This run uses the ASAP7 PDK with modified .lib files. The gates' delay, capacitance and power values were changed, so the results differ from those of the original ASAP7. The other PDK files (.lef, .gds, wire RC) are unchanged.

$ cat src/rtl/ofm_writeback_ctrl_if.sv
// Pixel-beat stream in from the systolic array plus the DPRAM port-B write bus.
// master drives the beats and observes the writes; slave is the write-back sequencer.
interface ofm_writeback_ctrl_if #(
  parameter int ADDR_WIDTH  = 19,
  parameter int INOUT_WIDTH = 256
);
  logic                   in_valid;
  logic [INOUT_WIDTH-1:0] in_data;
  logic                   in_ready;
  logic                   we_b;
  logic [ADDR_WIDTH-1:0]  addr_b;
  logic [INOUT_WIDTH-1:0] din_b;
  logic [4:0]             write_ofm_size;
  logic                   upsample_mode;
  logic [8:0]             ofm_size;

  modport master (
    output in_valid, in_data,
    input  in_ready, we_b, addr_b, din_b, write_ofm_size, upsample_mode, ofm_size
  );

  modport slave (
    input  in_valid, in_data,
    output in_ready, we_b, addr_b, din_b, write_ofm_size, upsample_mode, ofm_size
  );
endinterface

$ cat src/rtl/ofm_writeback_ctrl.sv
// OFM write-back sequencer: one DPRAM write per accepted 16-pixel beat, 1-cycle registered latency.
// Backpressure: in_ready is high for the whole RUN state; beats that would overflow the RAM are consumed but not written.
module ofm_writeback_ctrl #(
  parameter int RAM_SIZE      = 524172,
  parameter int ADDR_WIDTH    = 19,
  parameter int DATA_WIDTH    = 16,
  parameter int SYSTOLIC_SIZE = 16,
  parameter int INOUT_WIDTH   = DATA_WIDTH * SYSTOLIC_SIZE
) (
  input  logic                  clk,
  input  logic                  rst_n,
  input  logic                  start,
  input  logic                  abort,
  input  logic [ADDR_WIDTH-1:0] cfg_base_addr,
  input  logic [8:0]            cfg_ofm_size,
  input  logic [8:0]            cfg_num_rows,
  input  logic [9:0]            cfg_num_ch,
  input  logic                  cfg_upsample,
  ofm_writeback_ctrl_if.slave   bus,
  output logic                  busy,
  output logic                  done,
  output logic                  err_overflow
);
  localparam int AW2 = ADDR_WIDTH + 2;

  typedef enum logic [1:0] {IDLE = 2'd0, RUN = 2'd1, DONE = 2'd2} state_e;
  state_e state_q, state_d;

  logic [8:0]             s_q, s_d, r_q, r_d, ofm_q, ofm_d, col_q, col_d, row_q, row_d;
  logic [9:0]             c_q, c_d, ch_q, ch_d;
  logic                   up_q, up_d, err_q, err_d, we_q, we_d, done_q, done_d;
  logic [AW2-1:0]         row_addr_q, row_addr_d;
  logic [ADDR_WIDTH-1:0]  addr_q, addr_d;
  logic [INOUT_WIDTH-1:0] din_q, din_d;
  logic [4:0]             wsize_q, wsize_d;

  logic [9:0]     rem, col_nx;
  logic [4:0]     n;
  logic           row_wrap, row_last, ch_last, last_beat, accept, start_acc;
  logic           cfg_empty, cfg_bad, beat_ovf;
  logic [AW2-1:0] beat_addr, row_step, o_ext, last_px;

  // row_addr_q tracks the first pixel of the current row; stepping past a channel's
  // last row lands exactly on the next channel's origin, so no channel base is kept.
  always_comb begin
    rem       = {1'b0, s_q} - {1'b0, col_q};
    n         = (rem >= 10'd16) ? 5'd16 : rem[4:0];
    col_nx    = {1'b0, col_q} + 10'd16;
    row_wrap  = (col_nx >= {1'b0, s_q});
    row_last  = (row_q == r_q - 9'd1);
    ch_last   = (ch_q == c_q - 10'd1);
    last_beat = row_wrap && row_last && ch_last;
    beat_addr = row_addr_q + (up_q ? AW2'({col_q, 1'b0}) : AW2'(col_q));
    row_step  = up_q ? AW2'({s_q, 2'b00}) : AW2'(s_q);
    o_ext     = up_q ? AW2'({s_q, 1'b0}) : AW2'(s_q);
    last_px   = up_q ? beat_addr + o_ext + AW2'({n, 1'b0}) - AW2'(1)
                     : beat_addr + AW2'(n) - AW2'(1);
    beat_ovf  = (last_px >= AW2'(RAM_SIZE));
    accept    = bus.in_valid && (state_q == RUN);
    start_acc = start && (state_q == IDLE) && !abort;
    cfg_empty = (cfg_ofm_size == 9'd0) || (cfg_num_rows == 9'd0) || (cfg_num_ch == 10'd0);
    cfg_bad   = cfg_upsample && cfg_ofm_size[8];
  end

  always_comb begin
    state_d = state_q;
    case (state_q)
      IDLE:    if (start) state_d = (cfg_empty || cfg_bad) ? DONE : RUN;
      RUN:     if (accept && last_beat) state_d = DONE;
      DONE:    state_d = IDLE;
      default: state_d = IDLE;
    endcase
    if (abort) state_d = IDLE;
  end

  always_comb begin
    bus.in_ready       = (state_q == RUN);
    busy               = (state_q != IDLE);
    done               = done_q;
    err_overflow       = err_q;
    bus.we_b           = we_q;
    bus.addr_b         = addr_q;
    bus.din_b          = din_q;
    bus.write_ofm_size = wsize_q;
    bus.upsample_mode  = up_q;
    bus.ofm_size       = ofm_q;
  end

  always_comb begin
    s_d        = s_q;
    r_d        = r_q;
    c_d        = c_q;
    up_d       = up_q;
    ofm_d      = ofm_q;
    col_d      = col_q;
    row_d      = row_q;
    ch_d       = ch_q;
    row_addr_d = row_addr_q;
    err_d      = err_q;
    we_d       = 1'b0;
    addr_d     = addr_q;
    din_d      = din_q;
    wsize_d    = wsize_q;
    done_d     = (state_q == DONE) && !abort;
    if (start_acc) begin
      s_d        = cfg_ofm_size;
      r_d        = cfg_num_rows;
      c_d        = cfg_num_ch;
      up_d       = cfg_upsample;
      ofm_d      = cfg_upsample ? {cfg_ofm_size[7:0], 1'b0} : cfg_ofm_size;
      col_d      = '0;
      row_d      = '0;
      ch_d       = '0;
      row_addr_d = AW2'(cfg_base_addr);
      err_d      = cfg_bad;
    end
    if (accept && !abort) begin
      we_d    = !beat_ovf;
      addr_d  = beat_addr[ADDR_WIDTH-1:0];
      din_d   = bus.in_data;
      wsize_d = n;
      err_d   = err_q | beat_ovf;
      if (row_wrap) begin
        col_d      = '0;
        row_addr_d = row_addr_q + row_step;
        if (row_last) begin
          row_d = '0;
          ch_d  = ch_q + 10'd1;
        end else begin
          row_d = row_q + 9'd1;
        end
      end else begin
        col_d = col_nx[8:0];
      end
    end
  end

  always_ff @(posedge clk) begin
    if (!rst_n) state_q <= IDLE;
    else        state_q <= state_d;
  end

  always_ff @(posedge clk) begin
    if (!rst_n) begin
      s_q <= '0; r_q <= '0; c_q <= '0; up_q <= 1'b0; ofm_q <= '0;
      col_q <= '0; row_q <= '0; ch_q <= '0; row_addr_q <= '0;
      err_q <= 1'b0; we_q <= 1'b0; addr_q <= '0; din_q <= '0; wsize_q <= '0; done_q <= 1'b0;
    end else begin
      s_q <= s_d; r_q <= r_d; c_q <= c_d; up_q <= up_d; ofm_q <= ofm_d;
      col_q <= col_d; row_q <= row_d; ch_q <= ch_d; row_addr_q <= row_addr_d;
      err_q <= err_d; we_q <= we_d; addr_q <= addr_d; din_q <= din_d; wsize_q <= wsize_d; done_q <= done_d;
    end
  end
endmodule

$ cat src/flat_wrapper.sv
// flat-port wrapper written by rule: the top's interface ports become plain ports
module ofm_writeback_ctrl_flat 
#(
  parameter int RAM_SIZE      = 524172,
  parameter int ADDR_WIDTH    = 19,
  parameter int DATA_WIDTH    = 16,
  parameter int SYSTOLIC_SIZE = 16,
  parameter int INOUT_WIDTH   = DATA_WIDTH * SYSTOLIC_SIZE
)
  (clk, rst_n, start, abort, cfg_base_addr, cfg_ofm_size, cfg_num_rows, cfg_num_ch, cfg_upsample, busy, done, err_overflow, bus_in_valid, bus_in_data, bus_in_ready, bus_we_b, bus_addr_b, bus_din_b, bus_write_ofm_size, bus_upsample_mode, bus_ofm_size);
  ofm_writeback_ctrl_if #(.ADDR_WIDTH(ADDR_WIDTH), .INOUT_WIDTH(INOUT_WIDTH)) bus_i ();
  input  logic clk;
  input  logic rst_n;
  input  logic start;
  input  logic abort;
  input  logic [ADDR_WIDTH-1:0] cfg_base_addr;
  input  logic [8:0] cfg_ofm_size;
  input  logic [8:0] cfg_num_rows;
  input  logic [9:0] cfg_num_ch;
  input  logic cfg_upsample;
  output logic busy;
  output logic done;
  output logic err_overflow;
  input wire logic [$bits(bus_i.in_valid)-1:0] bus_in_valid;
  input wire logic [$bits(bus_i.in_data)-1:0] bus_in_data;
  output wire logic [$bits(bus_i.in_ready)-1:0] bus_in_ready;
  output wire logic [$bits(bus_i.we_b)-1:0] bus_we_b;
  output wire logic [$bits(bus_i.addr_b)-1:0] bus_addr_b;
  output wire logic [$bits(bus_i.din_b)-1:0] bus_din_b;
  output wire logic [$bits(bus_i.write_ofm_size)-1:0] bus_write_ofm_size;
  output wire logic [$bits(bus_i.upsample_mode)-1:0] bus_upsample_mode;
  output wire logic [$bits(bus_i.ofm_size)-1:0] bus_ofm_size;
  assign bus_i.in_valid = bus_in_valid;
  assign bus_i.in_data = bus_in_data;
  assign bus_in_ready = bus_i.in_ready;
  assign bus_we_b = bus_i.we_b;
  assign bus_addr_b = bus_i.addr_b;
  assign bus_din_b = bus_i.din_b;
  assign bus_write_ofm_size = bus_i.write_ofm_size;
  assign bus_upsample_mode = bus_i.upsample_mode;
  assign bus_ofm_size = bus_i.ofm_size;
  ofm_writeback_ctrl #(.RAM_SIZE(RAM_SIZE), .ADDR_WIDTH(ADDR_WIDTH), .DATA_WIDTH(DATA_WIDTH), .SYSTOLIC_SIZE(SYSTOLIC_SIZE), .INOUT_WIDTH(INOUT_WIDTH)) u_core (.clk(clk), .rst_n(rst_n), .start(start), .abort(abort), .cfg_base_addr(cfg_base_addr), .cfg_ofm_size(cfg_ofm_size), .cfg_num_rows(cfg_num_rows), .cfg_num_ch(cfg_num_ch), .cfg_upsample(cfg_upsample), .bus(bus_i), .busy(busy), .done(done), .err_overflow(err_overflow));
endmodule
$ cat config.mk
export PLATFORM = asap7
export DESIGN_NAME = ofm_writeback_ctrl_flat
export DESIGN_NICKNAME = d
export VERILOG_FILES = /design/src/rtl/ofm_writeback_ctrl_if.sv /design/src/rtl/ofm_writeback_ctrl.sv /design/src/flat_wrapper.sv
export SDC_FILE = /design/constraint.sdc
export NUM_CORES = 1
export LEC_CHECK = 0
export BC_NLDM_LIB_FILES = /design/modified/asap7sc7p5t_AO_RVT_FF_nldm_211120.lib /design/modified/asap7sc7p5t_INVBUF_RVT_FF_nldm_220122.lib /design/modified/asap7sc7p5t_OA_RVT_FF_nldm_211120.lib /design/modified/asap7sc7p5t_SIMPLE_RVT_FF_nldm_211120.lib /design/modified/asap7sc7p5t_SEQ_RVT_FF_nldm_220123.lib
export BUFFER_PORTS_ARGS = -buffer_cell BUFx2_ASAP7_75t_R
export CELL_PAD_IN_SITES_DETAIL_PLACEMENT = 0
export CELL_PAD_IN_SITES_GLOBAL_PLACEMENT = 1
export CORE_ASPECT_RATIO = 1.75
export CORE_MARGIN = 1.2
export CORE_UTILIZATION = 40
export CORNER = BC
export DETAILED_ROUTE_END_ITERATION = 10
export GPL_ROUTABILITY_DRIVEN = 1
export GPL_TIMING_DRIVEN = 0
export PLACE_DENSITY_LB_ADDON = 0.1
export SETUP_SLACK_MARGIN = 5.0
export SLEW_MARGIN = 15
export SYNTH_ARGS = -nofsm -noshare
export SYNTH_HDL_FRONTEND = slang
export SYNTH_SLANG_ARGS = --single-unit
$ cat constraint.sdc
# times in ps, capacitances in fF
create_clock -name clk -period 826 [get_ports clk]
set_clock_uncertainty 20 [all_clocks]
set_input_delay 41.3 -clock clk [delete_from_list [all_inputs] [get_ports clk]]
set_output_delay 41.3 -clock clk [all_outputs]
set_load 0.5 [all_outputs]
$ cat asap7_excerpts/config.mk
# Excerpt of asap7/config.mk
# A value set with ?= is a default, which the design's own settings replace.
export DONT_USE_CELLS          = *x1p*_ASAP7* *xp*_ASAP7*
export DONT_USE_CELLS          += SDF* ICG*
export IO_PLACER_H             ?= M4
export IO_PLACER_V             ?= M5
export MIN_ROUTING_LAYER       ?= M2
export MIN_CLK_ROUTING_LAYER   ?= M4
export MAX_ROUTING_LAYER       ?= M7
$ cat asap7_excerpts/tech.lef
# Excerpt of asap7/lef/asap7_tech_1x_201209.lef
LAYER M1
  TYPE ROUTING ;
  DIRECTION VERTICAL ;
  PITCH 0.036 ;
  WIDTH 0.018 ;
END M1
LAYER M2
  TYPE ROUTING ;
  DIRECTION HORIZONTAL ;
  WIDTH 0.018 ;
  PITCH 0.045 0.036 ;
END M2
LAYER M3
  TYPE ROUTING ;
  DIRECTION VERTICAL ;
  PITCH 0.036 ;
  WIDTH 0.018 ;
END M3
LAYER M4
  TYPE ROUTING ;
  DIRECTION HORIZONTAL ;
  PITCH 0.048 ;
  WIDTH 0.024 ;
END M4
LAYER M5
  TYPE ROUTING ;
  DIRECTION VERTICAL ;
  PITCH 0.048 ;
  WIDTH 0.024 ;
END M5
LAYER M6
  TYPE ROUTING ;
  DIRECTION HORIZONTAL ;
  PITCH 0.064 ;
  WIDTH 0.032 ;
END M6
LAYER M7
  TYPE ROUTING ;
  DIRECTION VERTICAL ;
  PITCH 0.064 ;
  WIDTH 0.032 ;
  TYPE ROUTING ;
  DIRECTION VERTICAL ;
END M7
# Excerpt of asap7/lef/asap7sc7p5t_28_R_1x_220121a.lef
SITE asap7sc7p5t
  CLASS CORE ;
  SIZE 0.054 BY 0.270 ;
END asap7sc7p5t
$ cat asap7_excerpts/setRC.tcl
# Excerpt of asap7/setRC.tcl
# kohm/um and fF/um, for estimates until the routed wires are extracted.
set_layer_rc -layer M2 -resistance 4.62311E-02 -capacitance 1.84542E-01
set_layer_rc -layer M3 -resistance 3.63251E-02 -capacitance 1.53955E-01
set_layer_rc -layer M4 -resistance 2.03083E-02 -capacitance 1.89434E-01
set_layer_rc -layer M5 -resistance 1.93005E-02 -capacitance 1.71593E-01
set_layer_rc -layer M6 -resistance 1.18619E-02 -capacitance 1.76146E-01
set_layer_rc -layer M7 -resistance 1.25311E-02 -capacitance 1.47030E-01
set_wire_rc -signal -resistance 3.23151E-02 -capacitance 1.73323E-01
set_wire_rc -clock -resistance 5.13971E-02 -capacitance 1.44549E-01
$ cat asap7_excerpts/modified/cells.lib
/* modified .lib (not the original values) */
/* An excerpt, not the whole library; the values are the modified ones that the flow read. Cells:
   for some kinds of gate, the type with the most instances after synthesis (run 1). Some cells of
   the worst setup path after synthesis (run 1) are included. Some of that path's arcs have their
   delay table, with only the index points near the path's slews and loads. Of an arc's conditions,
   only those that set its delay on the path are kept. Further tables are examples, with their first
   few index points only. All files have the units and conditions of the first. Everything else is
   left out. */
/* /design/modified/asap7sc7p5t_AO_RVT_FF_nldm_211120.lib (modified) */
library (asap7sc7p5t_AO_RVT_FF_nldm_211120) {
  delay_model : table_lookup;
  capacitive_load_unit (1,ff);
  leakage_power_unit : "1pW";
  time_unit : "1ps";
  voltage_unit : "1V";
  input_threshold_pct_fall : 50;
  input_threshold_pct_rise : 50;
  nom_voltage : 0.77;
  output_threshold_pct_fall : 50;
  output_threshold_pct_rise : 50;
  slew_lower_threshold_pct_fall : 10;
  slew_lower_threshold_pct_rise : 10;
  slew_upper_threshold_pct_fall : 90;
  slew_upper_threshold_pct_rise : 90;
  lu_table_template (delay_template_7x7_x1) {
    variable_1 : input_net_transition;
    variable_2 : total_output_net_capacitance;
  }
  cell (AO21x1_ASAP7_75t_R) {
    area : 0.08748;
    leakage_power () {
      value : 100.879;
    }
    pin (Y) {
      direction : output;
      function : "(A1 * A2) + (B)";
      max_capacitance : 46.08;
    }
    pin (A1) {
      direction : input;
      capacitance : 0.477406;
    }
    pin (A2) {
      direction : input;
      capacitance : 0.488313;
    }
    pin (B) {
      direction : input;
      capacitance : 0.488537;
    }
  }
  cell (AOI211x1_ASAP7_75t_R) {
    area : 0.17496;
    pin (Y) {
      direction : output;
      function : "(!A1 * !B * !C) + (!A2 * !B * !C)";
      max_capacitance : 46.08;
      timing () {
        related_pin : "A1";
        timing_sense : negative_unate;
        timing_type : combinational;
        cell_rise (delay_template_7x7_x1) {
          index_1 ("10, 20, 40");
          index_2 ("0.72, 1.44");
          values ( \
            "13.24, 16.6724", \
            "15.1627, 18.8461", \
            "17.7355, 21.9068" \
          );
        }
      }
    }
    pin (A1) {
      direction : input;
      capacitance : 0.705143;
    }
    pin (A2) {
      direction : input;
      capacitance : 0.76769;
    }
    pin (B) {
      direction : input;
      capacitance : 0.750806;
    }
    pin (C) {
      direction : input;
      capacitance : 0.815954;
    }
  }
}
/* /design/modified/asap7sc7p5t_INVBUF_RVT_FF_nldm_220122.lib (modified) */
library (asap7sc7p5t_INVBUF_RVT_FF_nldm_211120) {
  lu_table_template (delay_template_7x7_x1) {
    variable_1 : input_net_transition;
    variable_2 : total_output_net_capacitance;
  }
  cell (BUFx2_ASAP7_75t_R) {
    area : 0.0729;
    leakage_power () {
      value : 69.5829;
    }
    pin (Y) {
      direction : output;
      function : "A";
      max_capacitance : 92.16;
    }
    pin (A) {
      direction : input;
      capacitance : 0.490486;
    }
  }
  cell (BUFx6f_ASAP7_75t_R) {
    area : 0.1458;
    pin (Y) {
      direction : output;
      function : "A";
      max_capacitance : 184.32;
      timing () {
        related_pin : "A";
        timing_sense : positive_unate;
        timing_type : combinational;
        cell_fall (delay_template_7x7_x1) {
          index_1 ("10, 20, 40");
          index_2 ("2.88, 5.76, 11.52");
          values ( \
            "10.2911, 11.5378, 13.6637", \
            "12.6593, 13.9252, 16.0122", \
            "16.0581, 17.3943, 19.578" \
          );
        }
      }
    }
    pin (A) {
      direction : input;
      capacitance : 1.13319;
    }
  }
  cell (INVx1_ASAP7_75t_R) {
    area : 0.04374;
    leakage_power () {
      value : 45.0104;
    }
    pin (Y) {
      direction : output;
      function : "!A";
      max_capacitance : 46.08;
      timing () {
        related_pin : "A";
        timing_sense : negative_unate;
        timing_type : combinational;
        cell_fall (delay_template_7x7_x1) {
          index_1 ("10, 20");
          index_2 ("0.72, 1.44, 2.88");
          values ( \
            "7.03341, 9.44468, 13.5299", \
            "8.85527, 12.0906, 17.0871" \
          );
        }
      }
    }
    pin (A) {
      direction : input;
      capacitance : 0.581159;
    }
  }
}
/* /design/modified/asap7sc7p5t_OA_RVT_FF_nldm_211120.lib (modified) */
library (asap7sc7p5t_OA_RVT_FF_nldm_211120) {
  lu_table_template (delay_template_7x7_x1) {
    variable_1 : input_net_transition;
    variable_2 : total_output_net_capacitance;
  }
  power_lut_template (power_template_7x7_x1) {
    variable_1 : input_transition_time;
    variable_2 : total_output_net_capacitance;
  }
  cell (OA211x2_ASAP7_75t_R) {
    area : 0.11664;
    leakage_power () {
      value : 78.0077;
    }
    pin (Y) {
      direction : output;
      function : "(A1 * B * C) + (A2 * B * C)";
      max_capacitance : 92.16;
      internal_power () {
        related_pin : "C";
        when : "(!A1 * A2 * B)";
        rise_power (power_template_7x7_x1) {
          index_1 ("5, 10, 20");
          index_2 ("1.44, 2.88");
          values ( \
            "0.452299, 0.464123", \
            "0.448104, 0.459528", \
            "0.442898, 0.452549" \
          );
        }
      }
    }
    pin (A1) {
      direction : input;
      capacitance : 0.541166;
    }
    pin (A2) {
      direction : input;
      capacitance : 0.570419;
    }
    pin (B) {
      direction : input;
      capacitance : 0.437017;
    }
    pin (C) {
      direction : input;
      capacitance : 0.447261;
    }
  }
  cell (OA222x2_ASAP7_75t_R) {
    area : 0.17496;
    pin (Y) {
      direction : output;
      function : "(A1 * B1 * C1) + (A1 * B1 * C2) + (A1 * B2 * C1) + (A1 * B2 * C2) + (A2 * B1 * C1) + (A2 * B1 * C2) + (A2 * B2 * C1) + (A2 * B2 * C2)";
      max_capacitance : 92.16;
      timing () {
        related_pin : "C1";
        timing_sense : positive_unate;
        timing_type : combinational;
        when : "(A1 * A2 * B1 * B2 * !C2)";
        cell_fall (delay_template_7x7_x1) {
          index_1 ("5, 10");
          index_2 ("1.44, 2.88");
          values ( \
            "28.6024, 31.9764", \
            "30.3584, 33.7354" \
          );
        }
      }
    }
    pin (A1) {
      direction : input;
      capacitance : 0.652848;
    }
    pin (A2) {
      direction : input;
      capacitance : 0.609361;
    }
    pin (B1) {
      direction : input;
      capacitance : 0.608128;
    }
    pin (B2) {
      direction : input;
      capacitance : 0.56258;
    }
    pin (C1) {
      direction : input;
      capacitance : 0.611638;
    }
    pin (C2) {
      direction : input;
      capacitance : 0.578249;
    }
  }
}
/* /design/modified/asap7sc7p5t_SIMPLE_RVT_FF_nldm_211120.lib (modified) */
library (asap7sc7p5t_SIMPLE_RVT_FF_nldm_250407) {
  lu_table_template (delay_template_7x7) {
    variable_1 : input_net_transition;
    variable_2 : total_output_net_capacitance;
  }
  power_lut_template (power_template_7x7) {
    variable_1 : input_transition_time;
    variable_2 : total_output_net_capacitance;
  }
  cell (AND2x2_ASAP7_75t_R) {
    area : 0.08748;
    cell_leakage_power : 112.409;
    leakage_power () {
      value : 112.409;
    }
    pin (Y) {
      direction : output;
      function : "(A * B)";
      max_capacitance : 92.16;
    }
    pin (A) {
      direction : input;
      capacitance : 0.644701;
    }
    pin (B) {
      direction : input;
      capacitance : 0.657793;
    }
  }
  cell (AND4x2_ASAP7_75t_R) {
    area : 0.11664;
    pin (Y) {
      direction : output;
      function : "(A * B * C * D)";
      max_capacitance : 92.16;
      timing () {
        related_pin : "A";
        timing_sense : positive_unate;
        timing_type : combinational;
        cell_rise (delay_template_7x7) {
          index_1 ("80, 160, 320");
          index_2 ("1.44, 2.88");
          values ( \
            "50.3567, 54.5452", \
            "62.865, 67.2155", \
            "80.5948, 85.3501" \
          );
        }
      }
    }
    pin (A) {
      direction : input;
      capacitance : 0.748807;
    }
    pin (B) {
      direction : input;
      capacitance : 0.699552;
    }
    pin (C) {
      direction : input;
      capacitance : 0.696958;
    }
    pin (D) {
      direction : input;
      capacitance : 0.717172;
    }
  }
  cell (MAJx2_ASAP7_75t_R) {
    area : 0.13122;
    cell_leakage_power : 139.002;
    leakage_power () {
      value : 139.002;
    }
    pin (Y) {
      direction : output;
      function : "(A * B) + (A * C) + (B * C)";
      max_capacitance : 92.16;
      timing () {
        related_pin : "C";
        timing_sense : positive_unate;
        timing_type : combinational;
        when : "(!A * B)";
        cell_fall (delay_template_7x7) {
          index_1 ("5, 10, 20");
          index_2 ("1.44, 2.88");
          values ( \
            "25.9067, 29.2917", \
            "27.7075, 31.0894", \
            "30.9559, 34.3306" \
          );
        }
      }
    }
    pin (A) {
      direction : input;
      capacitance : 0.52147;
    }
    pin (B) {
      direction : input;
      capacitance : 0.988053;
    }
    pin (C) {
      direction : input;
      capacitance : 0.850877;
    }
  }
  cell (NAND2x1_ASAP7_75t_R) {
    area : 0.08748;
    cell_leakage_power : 97.8506;
    leakage_power () {
      value : 97.8506;
    }
    pin (Y) {
      direction : output;
      function : "(!A) + (!B)";
      max_capacitance : 46.08;
      timing () {
        related_pin : "A";
        timing_sense : negative_unate;
        timing_type : combinational;
        cell_rise (delay_template_7x7) {
          index_1 ("5, 10");
          index_2 ("0.72, 1.44");
          values ( \
            "6.51415, 8.19605", \
            "7.89094, 9.58289" \
          );
        }
      }
    }
    pin (A) {
      direction : input;
      capacitance : 1.26241;
    }
    pin (B) {
      direction : input;
      capacitance : 1.26424;
    }
  }
  cell (NOR2x1_ASAP7_75t_R) {
    area : 0.08748;
    cell_leakage_power : 50.0015;
    leakage_power () {
      value : 50.0015;
    }
    pin (Y) {
      direction : output;
      function : "(!A * !B)";
      max_capacitance : 46.08;
      timing () {
        related_pin : "B";
        timing_sense : negative_unate;
        timing_type : combinational;
        cell_fall (delay_template_7x7) {
          index_1 ("5, 10, 20, 40");
          index_2 ("0.72, 1.44, 2.88");
          values ( \
            "7.0328, 9.25734, 13.4944", \
            "8.65436, 11.0682, 15.3466", \
            "10.7486, 13.9403, 19.0446", \
            "13.5618, 17.7106, 24.409" \
          );
        }
      }
    }
    pin (A) {
      direction : input;
      capacitance : 1.23107;
    }
    pin (B) {
      direction : input;
      capacitance : 1.24773;
    }
  }
  cell (OR2x2_ASAP7_75t_R) {
    area : 0.08748;
    cell_leakage_power : 90.7792;
    leakage_power () {
      value : 90.7792;
    }
    pin (Y) {
      direction : output;
      function : "(A) + (B)";
      max_capacitance : 92.16;
      internal_power () {
        related_pin : "B";
        rise_power (power_template_7x7) {
          index_1 ("5, 10, 20");
          index_2 ("1.44, 2.88, 5.76");
          values ( \
            "0.540306, 0.566832, 0.591084", \
            "0.524772, 0.549948, 0.575804", \
            "0.504685, 0.521601, 0.544635" \
          );
        }
      }
    }
    pin (A) {
      direction : input;
      capacitance : 0.631531;
    }
    pin (B) {
      direction : input;
      capacitance : 0.629246;
    }
  }
  cell (OR5x1_ASAP7_75t_R) {
    area : 0.11664;
    pin (Y) {
      direction : output;
      function : "(A) + (B) + (C) + (D) + (E)";
      max_capacitance : 46.08;
      timing () {
        related_pin : "D";
        timing_sense : positive_unate;
        timing_type : combinational;
        cell_fall (delay_template_7x7) {
          index_1 ("5, 10");
          index_2 ("0.72, 1.44, 2.88");
          values ( \
            "29.7748, 32.8226, 37.7733", \
            "30.6708, 33.7204, 38.6584" \
          );
        }
      }
    }
    pin (A) {
      direction : input;
      capacitance : 0.624074;
    }
    pin (B) {
      direction : input;
      capacitance : 0.574726;
    }
    pin (C) {
      direction : input;
      capacitance : 0.572521;
    }
    pin (D) {
      direction : input;
      capacitance : 0.572968;
    }
    pin (E) {
      direction : input;
      capacitance : 0.617814;
    }
  }
  cell (XNOR2x2_ASAP7_75t_R) {
    area : 0.16038;
    cell_leakage_power : 155.909;
    leakage_power () {
      value : 155.909;
    }
    pin (Y) {
      direction : output;
      function : "(A * B) + (!A * !B)";
      max_capacitance : 92.16;
      timing () {
        related_pin : "A";
        timing_sense : non_unate;
        timing_type : combinational;
        cell_rise (delay_template_7x7) {
          index_1 ("5, 10, 20");
          index_2 ("1.44, 2.88, 5.76");
          values ( \
            "15.7588, 17.4821, 20.5759", \
            "16.6369, 18.3643, 21.455", \
            "18.1738, 19.8989, 22.9976" \
          );
        }
      }
    }
    pin (A) {
      direction : input;
      capacitance : 0.919904;
    }
    pin (B) {
      direction : input;
      capacitance : 0.862189;
    }
  }
}
/* /design/modified/asap7sc7p5t_SEQ_RVT_FF_nldm_220123.lib (modified) */
library (asap7sc7p5t_SEQ_RVT_FF_nldm_220123) {
  lu_table_template (delay_template_7x7) {
    variable_1 : input_net_transition;
    variable_2 : total_output_net_capacitance;
  }
  power_lut_template (passive_power_template_7x1) {
    variable_1 : input_transition_time;
  }
  cell (DFFHQNx1_ASAP7_75t_R) {
    area : 0.2916;
    leakage_power () {
      value : 188.373;
    }
    pin (QN) {
      direction : output;
      function : "IQN";
      max_capacitance : 46.08;
      timing () {
        related_pin : "CLK";
        timing_sense : non_unate;
        timing_type : rising_edge;
        cell_fall (delay_template_7x7) {
          index_1 ("5, 10");
          index_2 ("0.72, 1.44, 2.88");
          values ( \
            "32.5432, 36.1469, 41.9812", \
            "34.0835, 37.6903, 43.526" \
          );
        }
      }
    }
    pin (CLK) {
      direction : input;
      capacitance : 0.417608;
      internal_power () {
        when : "(!D * !QN)";
        fall_power (passive_power_template_7x1) {
          index_1 ("5, 10, 20");
          values ( \
            "0.744537, 0.738527, 0.733178" \
          );
        }
      }
    }
    pin (D) {
      direction : input;
      capacitance : 0.49708;
    }
    ff (IQN,IQNN) {
      clocked_on : "CLK";
      next_state : "!D";
    }
  }
}
Results with the modified .lib:
# The excerpt's cells in the synthesized netlist (run 1)
[synth_cell_usage] cell_type="INVx1" n=386 area_um2=16.884
[synth_cell_usage] cell_type="DFFHQNx1" n=368 area_um2=107.309
[synth_cell_usage] cell_type="OA211x2" n=344 area_um2=40.124
[synth_cell_usage] cell_type="OR2x2" n=299 area_um2=26.157
[synth_cell_usage] cell_type="BUFx2" n=164 area_um2=11.956
[synth_cell_usage] cell_type="NAND2x1" n=111 area_um2=9.710
[synth_cell_usage] cell_type="XNOR2x2" n=88 area_um2=14.113
[synth_cell_usage] cell_type="AO21x1" n=85 area_um2=7.436
[synth_cell_usage] cell_type="AND2x2" n=77 area_um2=6.736
[synth_cell_usage] cell_type="NOR2x1" n=41 area_um2=3.587
[synth_cell_usage] cell_type="MAJx2" n=21 area_um2=2.756
[synth_cell_usage] cell_type="AOI211x1" n=9 area_um2=1.575
[synth_cell_usage] cell_type="BUFx6f" n=7 area_um2=1.021
[synth_cell_usage] cell_type="OR5x1" n=6 area_um2=0.700
[synth_cell_usage] cell_type="OA222x2" n=2 area_um2=0.350
[synth_cell_usage] cell_type="AND4x2" n=2 area_um2=0.233
[synth_cell_usage] cell_type="other types (35)" n=442 area_um2=52.036
[synth_cell_usage] cell_type="all cells" n=2452 area_um2=302.681

# Worst setup path after synthesis (run 1), arc by arc
# Ideal clock, no wire load.
[synth_launch] kind="register to register" launch_clock_arrival_ps=0.0
[synth_path_arcs] cell_type="DFFHQNx1" arc="CLK -> QN" edges="rise -> fall" input_transition_ps=0.0 fanout=1 load_cap_fF=1.13 cell_delay_ps=33.1
[synth_path_arcs] cell_type="BUFx6f" arc="A -> Y" edges="fall -> fall" input_transition_ps=15.6 fanout=10 load_cap_fF=7.69 cell_delay_ps=13.6
[synth_path_arcs] cell_type="OR2x2" arc="B -> Y" edges="fall -> fall" input_transition_ps=7.8 fanout=1 load_cap_fF=0.85 cell_delay_ps=15.4
[synth_path_arcs] cell_type="MAJx2" arc="C -> Y" edges="fall -> fall" input_transition_ps=6.4 fanout=1 load_cap_fF=0.60 cell_delay_ps=24.5
[synth_path_arcs] cell_type="OA222x2" arc="C1 -> Y" edges="fall -> fall" input_transition_ps=8.9 fanout=1 load_cap_fF=0.55 cell_delay_ps=27.9
[synth_path_arcs] cell_type="OA31x2" arc="B1 -> Y" edges="fall -> fall" input_transition_ps=9.5 fanout=5 load_cap_fF=4.15 cell_delay_ps=31.9
[synth_path_arcs] cell_type="OAI21x1" arc="A1 -> Y" edges="fall -> rise" input_transition_ps=20.5 fanout=10 load_cap_fF=8.41 cell_delay_ps=40.2
[synth_path_arcs] cell_type="AO31x2" arc="A2 -> Y" edges="rise -> rise" input_transition_ps=68.0 fanout=7 load_cap_fF=5.33 cell_delay_ps=38.1
[synth_path_arcs] cell_type="AND2x2" arc="B -> Y" edges="rise -> rise" input_transition_ps=25.9 fanout=2 load_cap_fF=1.84 cell_delay_ps=26.1
[synth_path_arcs] cell_type="INVx1" arc="A -> Y" edges="rise -> fall" input_transition_ps=12.9 fanout=1 load_cap_fF=1.61 cell_delay_ps=10.7
[synth_path_arcs] cell_type="FAx1" arc="A -> SN" edges="fall -> rise" input_transition_ps=13.2 fanout=6 load_cap_fF=4.31 cell_delay_ps=94.2
[synth_path_arcs] cell_type="AND4x2" arc="A -> Y" edges="rise -> rise" input_transition_ps=112.8 fanout=2 load_cap_fF=1.88 cell_delay_ps=56.8
[synth_path_arcs] cell_type="NOR2x1" arc="B -> Y" edges="rise -> fall" input_transition_ps=19.5 fanout=2 load_cap_fF=1.32 cell_delay_ps=13.3
[synth_path_arcs] cell_type="AND3x1" arc="B -> Y" edges="fall -> fall" input_transition_ps=18.2 fanout=1 load_cap_fF=0.69 cell_delay_ps=18.7
[synth_path_arcs] cell_type="OR4x1" arc="D -> Y" edges="fall -> fall" input_transition_ps=8.0 fanout=1 load_cap_fF=0.41 cell_delay_ps=23.7
[synth_path_arcs] cell_type="AO221x1" arc="C -> Y" edges="fall -> fall" input_transition_ps=8.4 fanout=1 load_cap_fF=0.69 cell_delay_ps=26.8
[synth_path_arcs] cell_type="OR4x1" arc="D -> Y" edges="fall -> fall" input_transition_ps=10.8 fanout=1 load_cap_fF=0.57 cell_delay_ps=24.8
[synth_path_arcs] cell_type="OR5x1" arc="D -> Y" edges="fall -> fall" input_transition_ps=8.8 fanout=1 load_cap_fF=0.50 cell_delay_ps=29.5
[synth_path_arcs] cell_type="AO22x2" arc="B2 -> Y" edges="fall -> fall" input_transition_ps=9.7 fanout=2 load_cap_fF=1.43 cell_delay_ps=24.3
[synth_path_arcs] cell_type="AOI211x1" arc="A1 -> Y" edges="fall -> rise" input_transition_ps=10.4 fanout=1 load_cap_fF=0.50 cell_delay_ps=12.2
[synth_path_end] arrival_time_ps=585.8 required_time_ps=793.5 setup_slack_ps=207.8

Results with the modified .lib:
==> flow_summary.yaml, run 1 <==
run_status:
  status: "complete, no violations"
worst_setup_path:
  critPathArrivalTime_ps: 724
  r2r_start: "u_core.col_q[5]"
  r2r-end: "u_core.err_overflow"
  worstSetupStartpointType: "flip-flop"
  worst_r2r_path_depth: 20
  path_cells: "BUFx4f > INVx1 > OA211x2 > AND3x1 > OA211x2 > BUFx2 > FAx1 > OR2x2 > AO21x1 > OR3x1 > NAND3x1 > MAJx2 > AOI21x1 > AOI21x1 > AOI211x1 > OA21x2 > OR4x1 > OR5x1 > AO22x2 > AOI211x1"
  timing.critical_path.from: "u_core.col_q[5]"
  slowest_delay_ps: 99
  cp-end-kind: "flip-flop"
  path_max_fanout: 10
  ff2ff_setup_slack_ps: 119
  worstSetupPathType: "flip-flop to flip-flop"
  worst-endpoint-required_ps: 842
  cp_slowest_cell: "FAx1"
  crit_path_end: "u_core.err_overflow"
finish:
  nets: 3440
  multi_input_area_um2: 164
  drive_gt1_frac: 0.589
  register_area_um2: 107
  n_antenna_cell: 0
  fillers: 4159
  area_delta_synth_final_pct: 20.9
pwr:
  p_per_area_nw_per_um2: 5120
  pwr-share-seq: 0.386
  p_sw_frac: 0.236
  p_sw_uw: 442
  p_int_mw: 1.43
  power_frac_clock: 0.275
  comb_power_share: 0.339
  p_leak_nw: 264
  irDropWorstVdd_mv: 2.18
drt:
  wirelength_um: 9410
  dr.pass1.iters: 4
  wl_per_cell_um: 2.77
  dr_wl_m4_um: 1280
  viasPerCell: 7.14
  wl_m2_um: 3050
  m3RoutedLength_um: 4550
  ant_nets: 0
  drc_errors: 0
  vias: 24300
  drtIter0Drc: 476
clock_network:
  cts.sinks: 368
  clk_pin_slew_ps: 11
  cts_hold_buf: 40
  h-tree-depth: 1
  ctsResizeCount: 0
  clockBufferDepth: 3
  cts_tree: "built"
  cts-root-buf: "BUFx8"
  numCtsBuffers: 21
  clock_latency_ps: 53
  post-cts-setup-buffers: 0
timing:
  tightest_slew_ps: 151
  setup_viol: 0
  hold_viol: 0
  setup_tns_ps: 0
  whs_ps: 2.38
  fin_crit_ps: 707
  finalCritPeriodShare: 0.856
  final_max_slew_viol_count: 0
  timing.fmax_ghz: 1.41
  rsz0062_at_grt: "false"
  max_slew_margin: 0.528
yosys:
  ys_ff_latch: 368
  synth_top_area_frac: 0.355
  synth_cell_types: 51
  syn_inst: 2452
  yosys-top-cells-count: "INVx1 (386), DFFHQNx1 (368), OA211x2 (344)"
  synth_top_area_cell: "DFFHQNx1"
  synth_flop_cell: "DFFHQNx1"
  synthTopCellsByArea: "DFFHQNx1 (35%), OA211x2 (13%), OR2x2 (8.6%)"
  synth_area_um2: 303
  synth_nets: 2774
  async_reset_ff_frac: 0
  synth.avg_cell_area_um2: 0.123
  yosys_warnings: 1
  synth_seq_area_share: 0.355
  yosysMostFrequentCell: "INVx1"
floorplan:
  start_util: 0.403
  die_h_um: 38.8
  dieArea_um2: 900
  fp-row-count: 134
  core_um2: 750
  die_w_um: 23.2
  io_pins: 604
hold_path:
  min_path_type: "input pin to flip-flop"
global_route:
  grtUsageTotal: 0.121
  grt_max_degree: 25
  grt_pass1_wl_um: 13500
  overflow: 0
  first_global_vias: 23000
flow_run:
  cap_violations: 0
place:
  place.detailed.hpwl_um: 7800
  numPortBuffers: 601
  place_congestion: 0.599
## registers in the layout, summed over array words and instances (netlist names), 9 cells and up
register	cells
u_core.row_q	9
u_core.c_q	10
u_core.r_q	9
u_core.row_addr_q	21
u_core.bus.addr_b	19
u_core.s_q	9
u_core.bus.din_b	256
u_core.bus.ofm_size	9
u_core.ch_q	10
## power groups by stage
stage	Clock [mW]	Combinational (mW)	Sequential (mW)
final	0.515	0.636	0.724
after global routing	0.537	0.656	0.723
after CTS	0.520	0.638	0.725
after detailed placement	0	0.632	0.743
after global placement	0	0.629	0.743
after floorplan	0	0.531	0.742
## logic make-up (layout without fill, tap and decap cells)
family | Yosys count | in the layout | share of synthesized area
AOI/OAI and AO/OA | 645 | 645 | 0.246
xor gates and xnor gates | 118 | 118 | 0.0625
adders and majority gates | 34 | 34 | 0.0179
buffers and inverters | 572 | 1251 | 0.104
DFF | 368 | 368 | 0.355
and+or+nand+nor | 715 | 715 | 0.215
## cells in the final DEF (no fill, tap or decap), types with 9 or more instances in the layout
cell type,synthesis,routed
BUFx4f,9,9
XNOR2x2,88,88
AND3x1,52,52
AO21x1,85,85
AND4x1,30,30
OA21x2,81,81
BUFx2,164,812
AO221x1,11,11
MAJx2,21,21
OAI21x1,28,28
NAND3x1,9,9
INVx1,386,386
AND5x1,9,9
NOR2x1,41,41
AND2x2,77,77
DFFHQNx1,368,368
XOR2x2,30,30
OA211x2,344,344
OR4x1,21,21
OR3x1,42,42
BUFx16f,0,18
FAx1,13,13
AOI21x1,26,26
AO22x1,10,10
OR2x2,299,299
AO32x1,20,20
AOI211x1,9,9
NAND2x1,111,111
## critical path: cells and delay by family (launching register included)
family                     cells  cell delay (ps)
and+or+nand+nor                6              178
DFF                            1               39
adders and majority gates      2              135
AOI/OAI and AO/OA              9              253
buffers and inverters          3               54
## stage by stage
| stage | cell area (um2) | utilization | setup WS (ps) | cells | power [mW] |
|---|---|---|---|---|---|
| finish | 366 | 0.488 | 119 | 3399 | 1.87 |
| global route | 366 | 0.488 | 94.0 | 3399 | 1.92 |
| CTS | 366 | 0.488 | 121 | 3397 | 1.88 |
| detailed placement | 354 | 0.472 | 125 | 3321 | 1.38 |
| global placement | 354 | 0.472 | 134 | 3321 | 1.37 |
| floorplan | 303 | - | 208 | 2452 | 1.27 |
## cell type report
class / count / share of cell area
Buffer: 185 / 0.0398
Clock buffer: 31 / 0.0211
Clock inverter: 5 / 0.00223
Inverter: 387 / 0.0465
Multi-Input combinational cell: 1512 / 0.448
Sequential cell: 368 / 0.293
Tap cell: 268 / 0.0214
Timing Repair Buffer: 643 / 0.128
## metal layers
layer,GRT usage,vias to the layer above
M2,0.222,12900
M6,0.000139,0
M1,-,9504
M5,0.0439,2
M3,0.252,1473
M7,0,-
M4,0.0722,342
## how the worst min path moves through the flow
stage	cells after the start	slack (ps)	endpoint	startpoint
6_report	3	2	u_core.state_q[1]	rst_n
5_1_grt	3	0.08	u_core.c_q[5]	cfg_num_ch[5]
4_1_cts	3	0.003	u_core.row_addr_q[0]	cfg_base_addr[0]
3_5_place_dp	2	34	u_core.done	u_core.state_q[0]
3_3_place_gp	2	33	u_core.done	u_core.state_q[0]
2_1_floorplan	2	31	u_core.done	u_core.state_q[0]
Note: power is estimated with default switching activity, not from simulation.
==> run 2, diff against run 1 <==
--- a/config.mk
+++ b/config.mk
@@ -6,7 +6,7 @@
 export NUM_CORES = 1
 export LEC_CHECK = 0
 export BC_NLDM_LIB_FILES = /design/modified/asap7sc7p5t_AO_RVT_FF_nldm_211120.lib /design/modified/asap7sc7p5t_INVBUF_RVT_FF_nldm_220122.lib /design/modified/asap7sc7p5t_OA_RVT_FF_nldm_211120.lib /design/modified/asap7sc7p5t_SIMPLE_RVT_FF_nldm_211120.lib /design/modified/asap7sc7p5t_SEQ_RVT_FF_nldm_220123.lib
-export BUFFER_PORTS_ARGS = -buffer_cell BUFx2_ASAP7_75t_R
+export BUFFER_PORTS_ARGS = -buffer_cell BUFx4_ASAP7_75t_R
 export CELL_PAD_IN_SITES_DETAIL_PLACEMENT = 0
 export CELL_PAD_IN_SITES_GLOBAL_PLACEMENT = 1
 export CORE_ASPECT_RATIO = 1.75
==> constraint.sdc (replaced) <==
# times in ps, capacitances in fF
create_clock -name clk -period 830 [get_ports clk]
set_clock_uncertainty 20 [all_clocks]
set_input_delay 41.5 -clock clk [delete_from_list [all_inputs] [get_ports clk]]
set_output_delay 41.5 -clock clk [all_outputs]
set_load 0.5 [all_outputs]
Results with the modified .lib:
==> flow_summary.yaml, run 2 (synthesized netlist as in run 1, its figures left out) <==
worst_setup_path:
  worstSetupStartpointType: "flip-flop"
  r2r-end: "u_core.err_overflow"
  worst_r2r_path_depth: 20
  cp_slowest_cell: "FAx1"
  worstSetupPathType: "flip-flop to flip-flop"
  r2r_start: "u_core.col_q[5]"
  path_max_fanout: 10
  ff2ff_setup_slack_ps: 128
  worst-endpoint-required_ps: 847
  cp-end-kind: "flip-flop"
  path_cells: "BUFx4f > INVx1 > OA211x2 > AND3x1 > OA211x2 > BUFx2 > FAx1 > OR2x2 > AO21x1 > OR3x1 > NAND3x1 > MAJx2 > AOI21x1 > AOI21x1 > AOI211x1 > OA21x2 > OR4x1 > OR5x1 > AO22x2 > AOI211x1"
  critPathArrivalTime_ps: 719
  slowest_delay_ps: 100
drt:
  viasPerCell: 7.18
  drc_errors: 0
  dr.pass1.iters: 4
  wirelength_um: 9480
  ant_nets: 0
  wl_per_cell_um: 2.81
  drtIter0Drc: 465
  vias: 24200
pwr:
  power.total_mw: 1.88
  p_sw_uw: 437
  comb_power_share: 0.353
  irDropWorstVdd_mv: 2.37
  power_frac_clock: 0.264
  pwr-share-seq: 0.384
  p_sw_frac: 0.233
  p_int_mw: 1.44
  p_leak_nw: 280
  p_per_area_nw_per_um2: 4910
hold_path:
  min_path_type: "input pin to flip-flop"
  hold_path_depth: 3
  min_to: "u_core.row_addr_q[10]"
  min_from: "cfg_base_addr[10]"
place:
  dpl-instance-area_um2: 372
  place_congestion: 0.594
  numPortBuffers: 601
  dp_slack_ps: 133
  place.detailed.hpwl_um: 7870
timing:
  hold_viol: 0
  whs_ps: 4.39
  tightest_slew_ps: 151
  max_slew_margin: 0.529
  setup_viol: 0
  timing.fmax_ghz: 1.42
  layout_setup_ws_ps: 128
  finalCritPeriodShare: 0.846
  final_max_slew_viol_count: 0
  fin_crit_ps: 702
  setup_tns_ps: 0
  rsz0062_at_grt: "false"
clock_network:
  clockBufferDepth: 3
  h-tree-depth: 1
  clock_latency_ps: 54
  cts_tree: "built"
  numCtsBuffers: 20
  cts.sinks: 368
  cts-root-buf: "BUFx8"
  ctsResizeCount: 0
  clk_pin_slew_ps: 12
global_route:
  grt_max_degree: 25
  grtUsageTotal: 0.122
  overflow: 0
  first_global_vias: 23100
  grt_pass1_wl_um: 13700
floorplan:
  start_util: 0.403
  io_pins: 604
  die_h_um: 38.8
  core_um2: 750
  fp-row-count: 134
  dieArea_um2: 900
  die_w_um: 23.2
finish:
  final_cell_mix: "BUFx4 (601), INVx1 (386), DFFHQNx1 (368)"
  final_common_cell: "BUFx4"
  drive_gt1_frac: 0.586
  n_antenna_cell: 0
  area_delta_synth_final_pct: 26.0
  largest_register_ffs: 256
  nets: 3417
  final_area_um2: 382
run_status:
  status: "complete, no violations"
flow_run:
  cap_violations: 0
[run 2: timing repair]
| item | in CTS | in global routing |
|---|---|---|
| endpoints found under the hold margin | 19 | 1 |
| setup buffers | 0 | 0 |
| hold buffers | 19 | 1 |
[run 2: area by class of cell]
cell class,instances,area (um2)
clock buffer,28,7.25
clock inverter,5,0.977
sequential,368,107
tap,268,7.81
inverter,387,17.0
timing repair buffer,621,62.8
buffer,185,14.6
multi-input combinational,1512,164
fill,4002,369
[run 2: worst max-delay path by stage]
stage / slack (ps) / to / start
finish: 128 / u_core.err_overflow / u_core.col_q[5]
global route: 108 / u_core.err_overflow / u_core.row_addr_q[6]
CTS: 129 / u_core.err_overflow / u_core.row_addr_q[6]
detailed placement: 133 / u_core.bus.we_b / u_core.row_addr_q[6]
global placement: 137 / u_core.bus.we_b / u_core.row_addr_q[6]
floorplan: 212 / u_core.err_overflow / u_core.row_addr_q[6]
[run 2: critical path: cells and delay by family, from the launching register on]
kind                       cells  cell delay (ps)
adders and majority gates      2              136
DFF                            1               38
and+or+nand+nor                6              176
AOI/OAI and AO/OA              9              249
buffers and inverters          3               55
[run 2: through the flow]
step	util	std cells
after floorplan	-	2452
after global placement	0.496	3321
after detailed placement	0.496	3321
after CTS	0.508	3373
after global routing	0.509	3374
final	0.509	3374
[run 2: power by group through the flow]
stage | Sequential, mW | Clock, mW | Combinational [mW]
2_1_floorplan | 0.738 | 0 | 0.529
3_3_place_gp | 0.739 | 0 | 0.656
3_5_place_dp | 0.739 | 0 | 0.659
4_1_cts | 0.721 | 0.499 | 0.663
5_1_grt | 0.719 | 0.518 | 0.681
6_report | 0.720 | 0.494 | 0.661
[run 2: per-layer routing]
layer | wire length [um] | part of all wire | GRT usage
M3 | 4530 | 0.48 | 0.252
M6 | 0 | 0 | 0
M7 | 0 | 0 | 0
M5 | 583 | 0.062 | 0.0472
M2 | 3000 | 0.32 | 0.224
M4 | 1360 | 0.14 | 0.0757
==> run 3, diff against run 2 <==
--- a/config.mk
+++ b/config.mk
@@ -11,7 +11,7 @@
 export CELL_PAD_IN_SITES_GLOBAL_PLACEMENT = 1
 export CORE_ASPECT_RATIO = 1.75
 export CORE_MARGIN = 1.2
-export CORE_UTILIZATION = 40
+export CORE_UTILIZATION = 38
 export CORNER = BC
 export DETAILED_ROUTE_END_ITERATION = 10
 export GPL_ROUTABILITY_DRIVEN = 1
==> constraint.sdc (replaced) <==
# times in ps, capacitances in fF
create_clock -name clk -period 594 [get_ports clk]
set_clock_uncertainty 20 [all_clocks]
set_input_delay 29.7 -clock clk [delete_from_list [all_inputs] [get_ports clk]]
set_output_delay 29.7 -clock clk [all_outputs]
set_load 0.5 [all_outputs]
Results with the modified .lib:
==> flow_summary.yaml, run 3 (synthesized netlist as in run 1, its figures left out) <==
drt:
  vias: 26200
  wirelength_um: 9960
  viasPerCell: 6.96
  drc_errors: 0
  wl_per_cell_um: 2.64
  ant_nets: 0
  dr.pass1.iters: 4
  drtIter0Drc: 539
place:
  place.detailed.hpwl_um: 8030
  dpl-instance-area_um2: 372
  numPortBuffers: 601
  place_congestion: 0.588
  dp_slack_ps: -93.3
  dp_cells: 3327
floorplan:
  die_w_um: 23.7
  start_util: 0.385
  io_pins: 604
  core_um2: 787
  fp-row-count: 137
  die_h_um: 39.7
  dieArea_um2: 943
clock_network:
  cts.sinks: 368
  cts_tree: "built"
  clock_latency_ps: 54
  clockBufferDepth: 3
  h-tree-depth: 1
  clk_pin_slew_ps: 15
  cts-root-buf: "BUFx8"
  numCtsBuffers: 21
worst_setup_path:
  r2r-end: "u_core.bus.we_b"
  crit_path_end: "u_core.bus.we_b"
  cp_common_cell: "BUFx3"
  worst-endpoint-required_ps: 619
  r2r_start: "u_core.col_q[5]"
  path_cells: "BUFx3 > OR2x2 > MAJx2 > OA222x2 > OA31x2 > OA21x2 > BUFx6f > OR3x2 > OR3x2 > AND2x4 > INVx4 > FAx1 > BUFx3 > INVx3 > AND3x1 > AO221x2 > OR3x4 > AOI211x1 > BUFx3 > NOR3x1 > OR4x1 > OR5x1 > AO22x2 > AND3x2"
  worstSetupStartpointType: "flip-flop"
  ff2ff_setup_slack_ps: -8
  cp-end-kind: "flip-flop"
  timing.critical_path.from: "u_core.col_q[5]"
  worstSetupPathType: "flip-flop to flip-flop"
  worst_r2r_path_depth: 24
  cp_slowest_cell: "FAx1"
  path_max_fanout: 3
  critPathArrivalTime_ps: 627
  slowest_delay_ps: 42
global_route:
  first_global_vias: 25300
  grt_pass1_wl_um: 14600
  grt_max_degree: 26
  overflow: 0
  grtUsageTotal: 0.123
run_status:
  status: "complete, but fails checks"
  violations: "setup timing"
pwr:
  p_leak_nw: 299
  p_per_area_nw_per_um2: 6730
  irDropWorstVdd_mv: 4.88
timing:
  tightest_slew_ps: 87.3
  hold_viol: 0
  rsz0062_at_grt: "true"
  max_slew_margin: 0.727
  setup_viol: 2
  layout_setup_ws_ps: -7.71
  setup_tns_ps: -12.9
  finalCritPeriodShare: 1.01
  final_max_slew_viol_count: 0
  fin_crit_ps: 602
  whs_ps: 0.0942
  timing.fmax_ghz: 1.66
finish:
  final_area_um2: 412
  final_common_cell: "BUFx4"
  stdcell_count: 3766
  nets: 3801
  register_area_um2: 107
  multi_input_area_um2: 164
  largest_register_ffs: 256
  final_cell_mix: "BUFx4 (601), BUFx2 (492), INVx1 (378)"
  fillers: 4195
  n_antenna_cell: 0
  drive_gt1_frac: 0.636
  area_delta_synth_final_pct: 36.2
flow_run:
  cap_violations: 0
hold_path:
  min_path_type: "input pin to flip-flop"
## run 3: cell types whose count changed in the layout (fill, tap and decap cells not counted), moves of 3 or more
| cell | delta |
|---|---|
| AND2x2 | -3 |
| AND2x4 | +3 |
| BUFx2 | +305 |
| BUFx3 | +69 |
| BUFx6f | +7 |
| INVx1 | -8 |
| INVx2 | +3 |
| INVx3 | +6 |
## run 3: what timing repair did
| item | 4_1_cts | 5_1_grt |
|---|---|---|
| setup buffers | 52 | 17 |
| hold buffers | 332 | 2 |
| setup endpoints to repair | 2 | 3 |
| pin swaps | 34 | 24 |
| gates resized for setup | 23 | 12 |
| endpoints found under the hold margin | 316 | 2 |
## run 3: worst min-delay path by stage
stage	end	cells after the start	from	slack, ps
after floorplan	u_core.c_q[2]	1	cfg_num_ch[2]	25
after global placement	u_core.done	2	u_core.state_q[0]	34
after detailed placement	u_core.done	2	u_core.state_q[0]	34
after CTS	u_core.r_q[5]	4	cfg_num_rows[5]	0.03
after global routing	u_core.bus.ofm_size[8]	3	cfg_ofm_size[8]	0.4
final	u_core.row_addr_q[16]	4	cfg_base_addr[16]	0.09
## run 3: power breakdown
| part | internal (mW) | switching, mW |
|---|---|---|
| logic | 0.714 | 0.328 |
| clock network | 0.419 | 0.310 |
| registers | 0.994 | 0.0118 |
| total | 2.13 | 0.649 |
## run 3: layout make-up
type                    instances  share of cell area
well taps                     274              0.0194
multi-input cells            1512               0.398
flip-flops and latches        368               0.260
clock inverters                 9             0.00311
repair buffers               1004               0.223
clock buffers                  27              0.0184
plain buffers                 185              0.0361
inverters                     387              0.0418
## run 3: metal layers
| layer | track usage | vias up | wire [um] |
|---|---|---|---|
| M1 | - | 10200 | - |
| M2 | 0.241 | 14100 | 3360 |
| M3 | 0.265 | 1576 | 4960 |
| M4 | 0.0590 | 286 | 1190 |
| M5 | 0.0319 | 6 | 453 |
| M6 | 0 | 0 | 2 |
| M7 | 0 | - | 0 |
## run 3: critical path: cells and delay by family (launching register included)
family | cells | cell delay [ps]
AOI/OAI and AO/OA | 6 | 166
adders and majority gates | 2 | 67
buffers and inverters | 6 | 67
DFF | 1 | 40
and+or+nand+nor | 10 | 226
## run 3: through the flow
| step | total power, mW | utilization |
|---|---|---|
| detailed placement | 1.96 | 0.473 |
| finish | 2.78 | 0.524 |
| floorplan | 1.77 | - |
| global route | 2.84 | 0.524 |
| global placement | 1.95 | 0.473 |
| CTS | 2.77 | 0.521 |
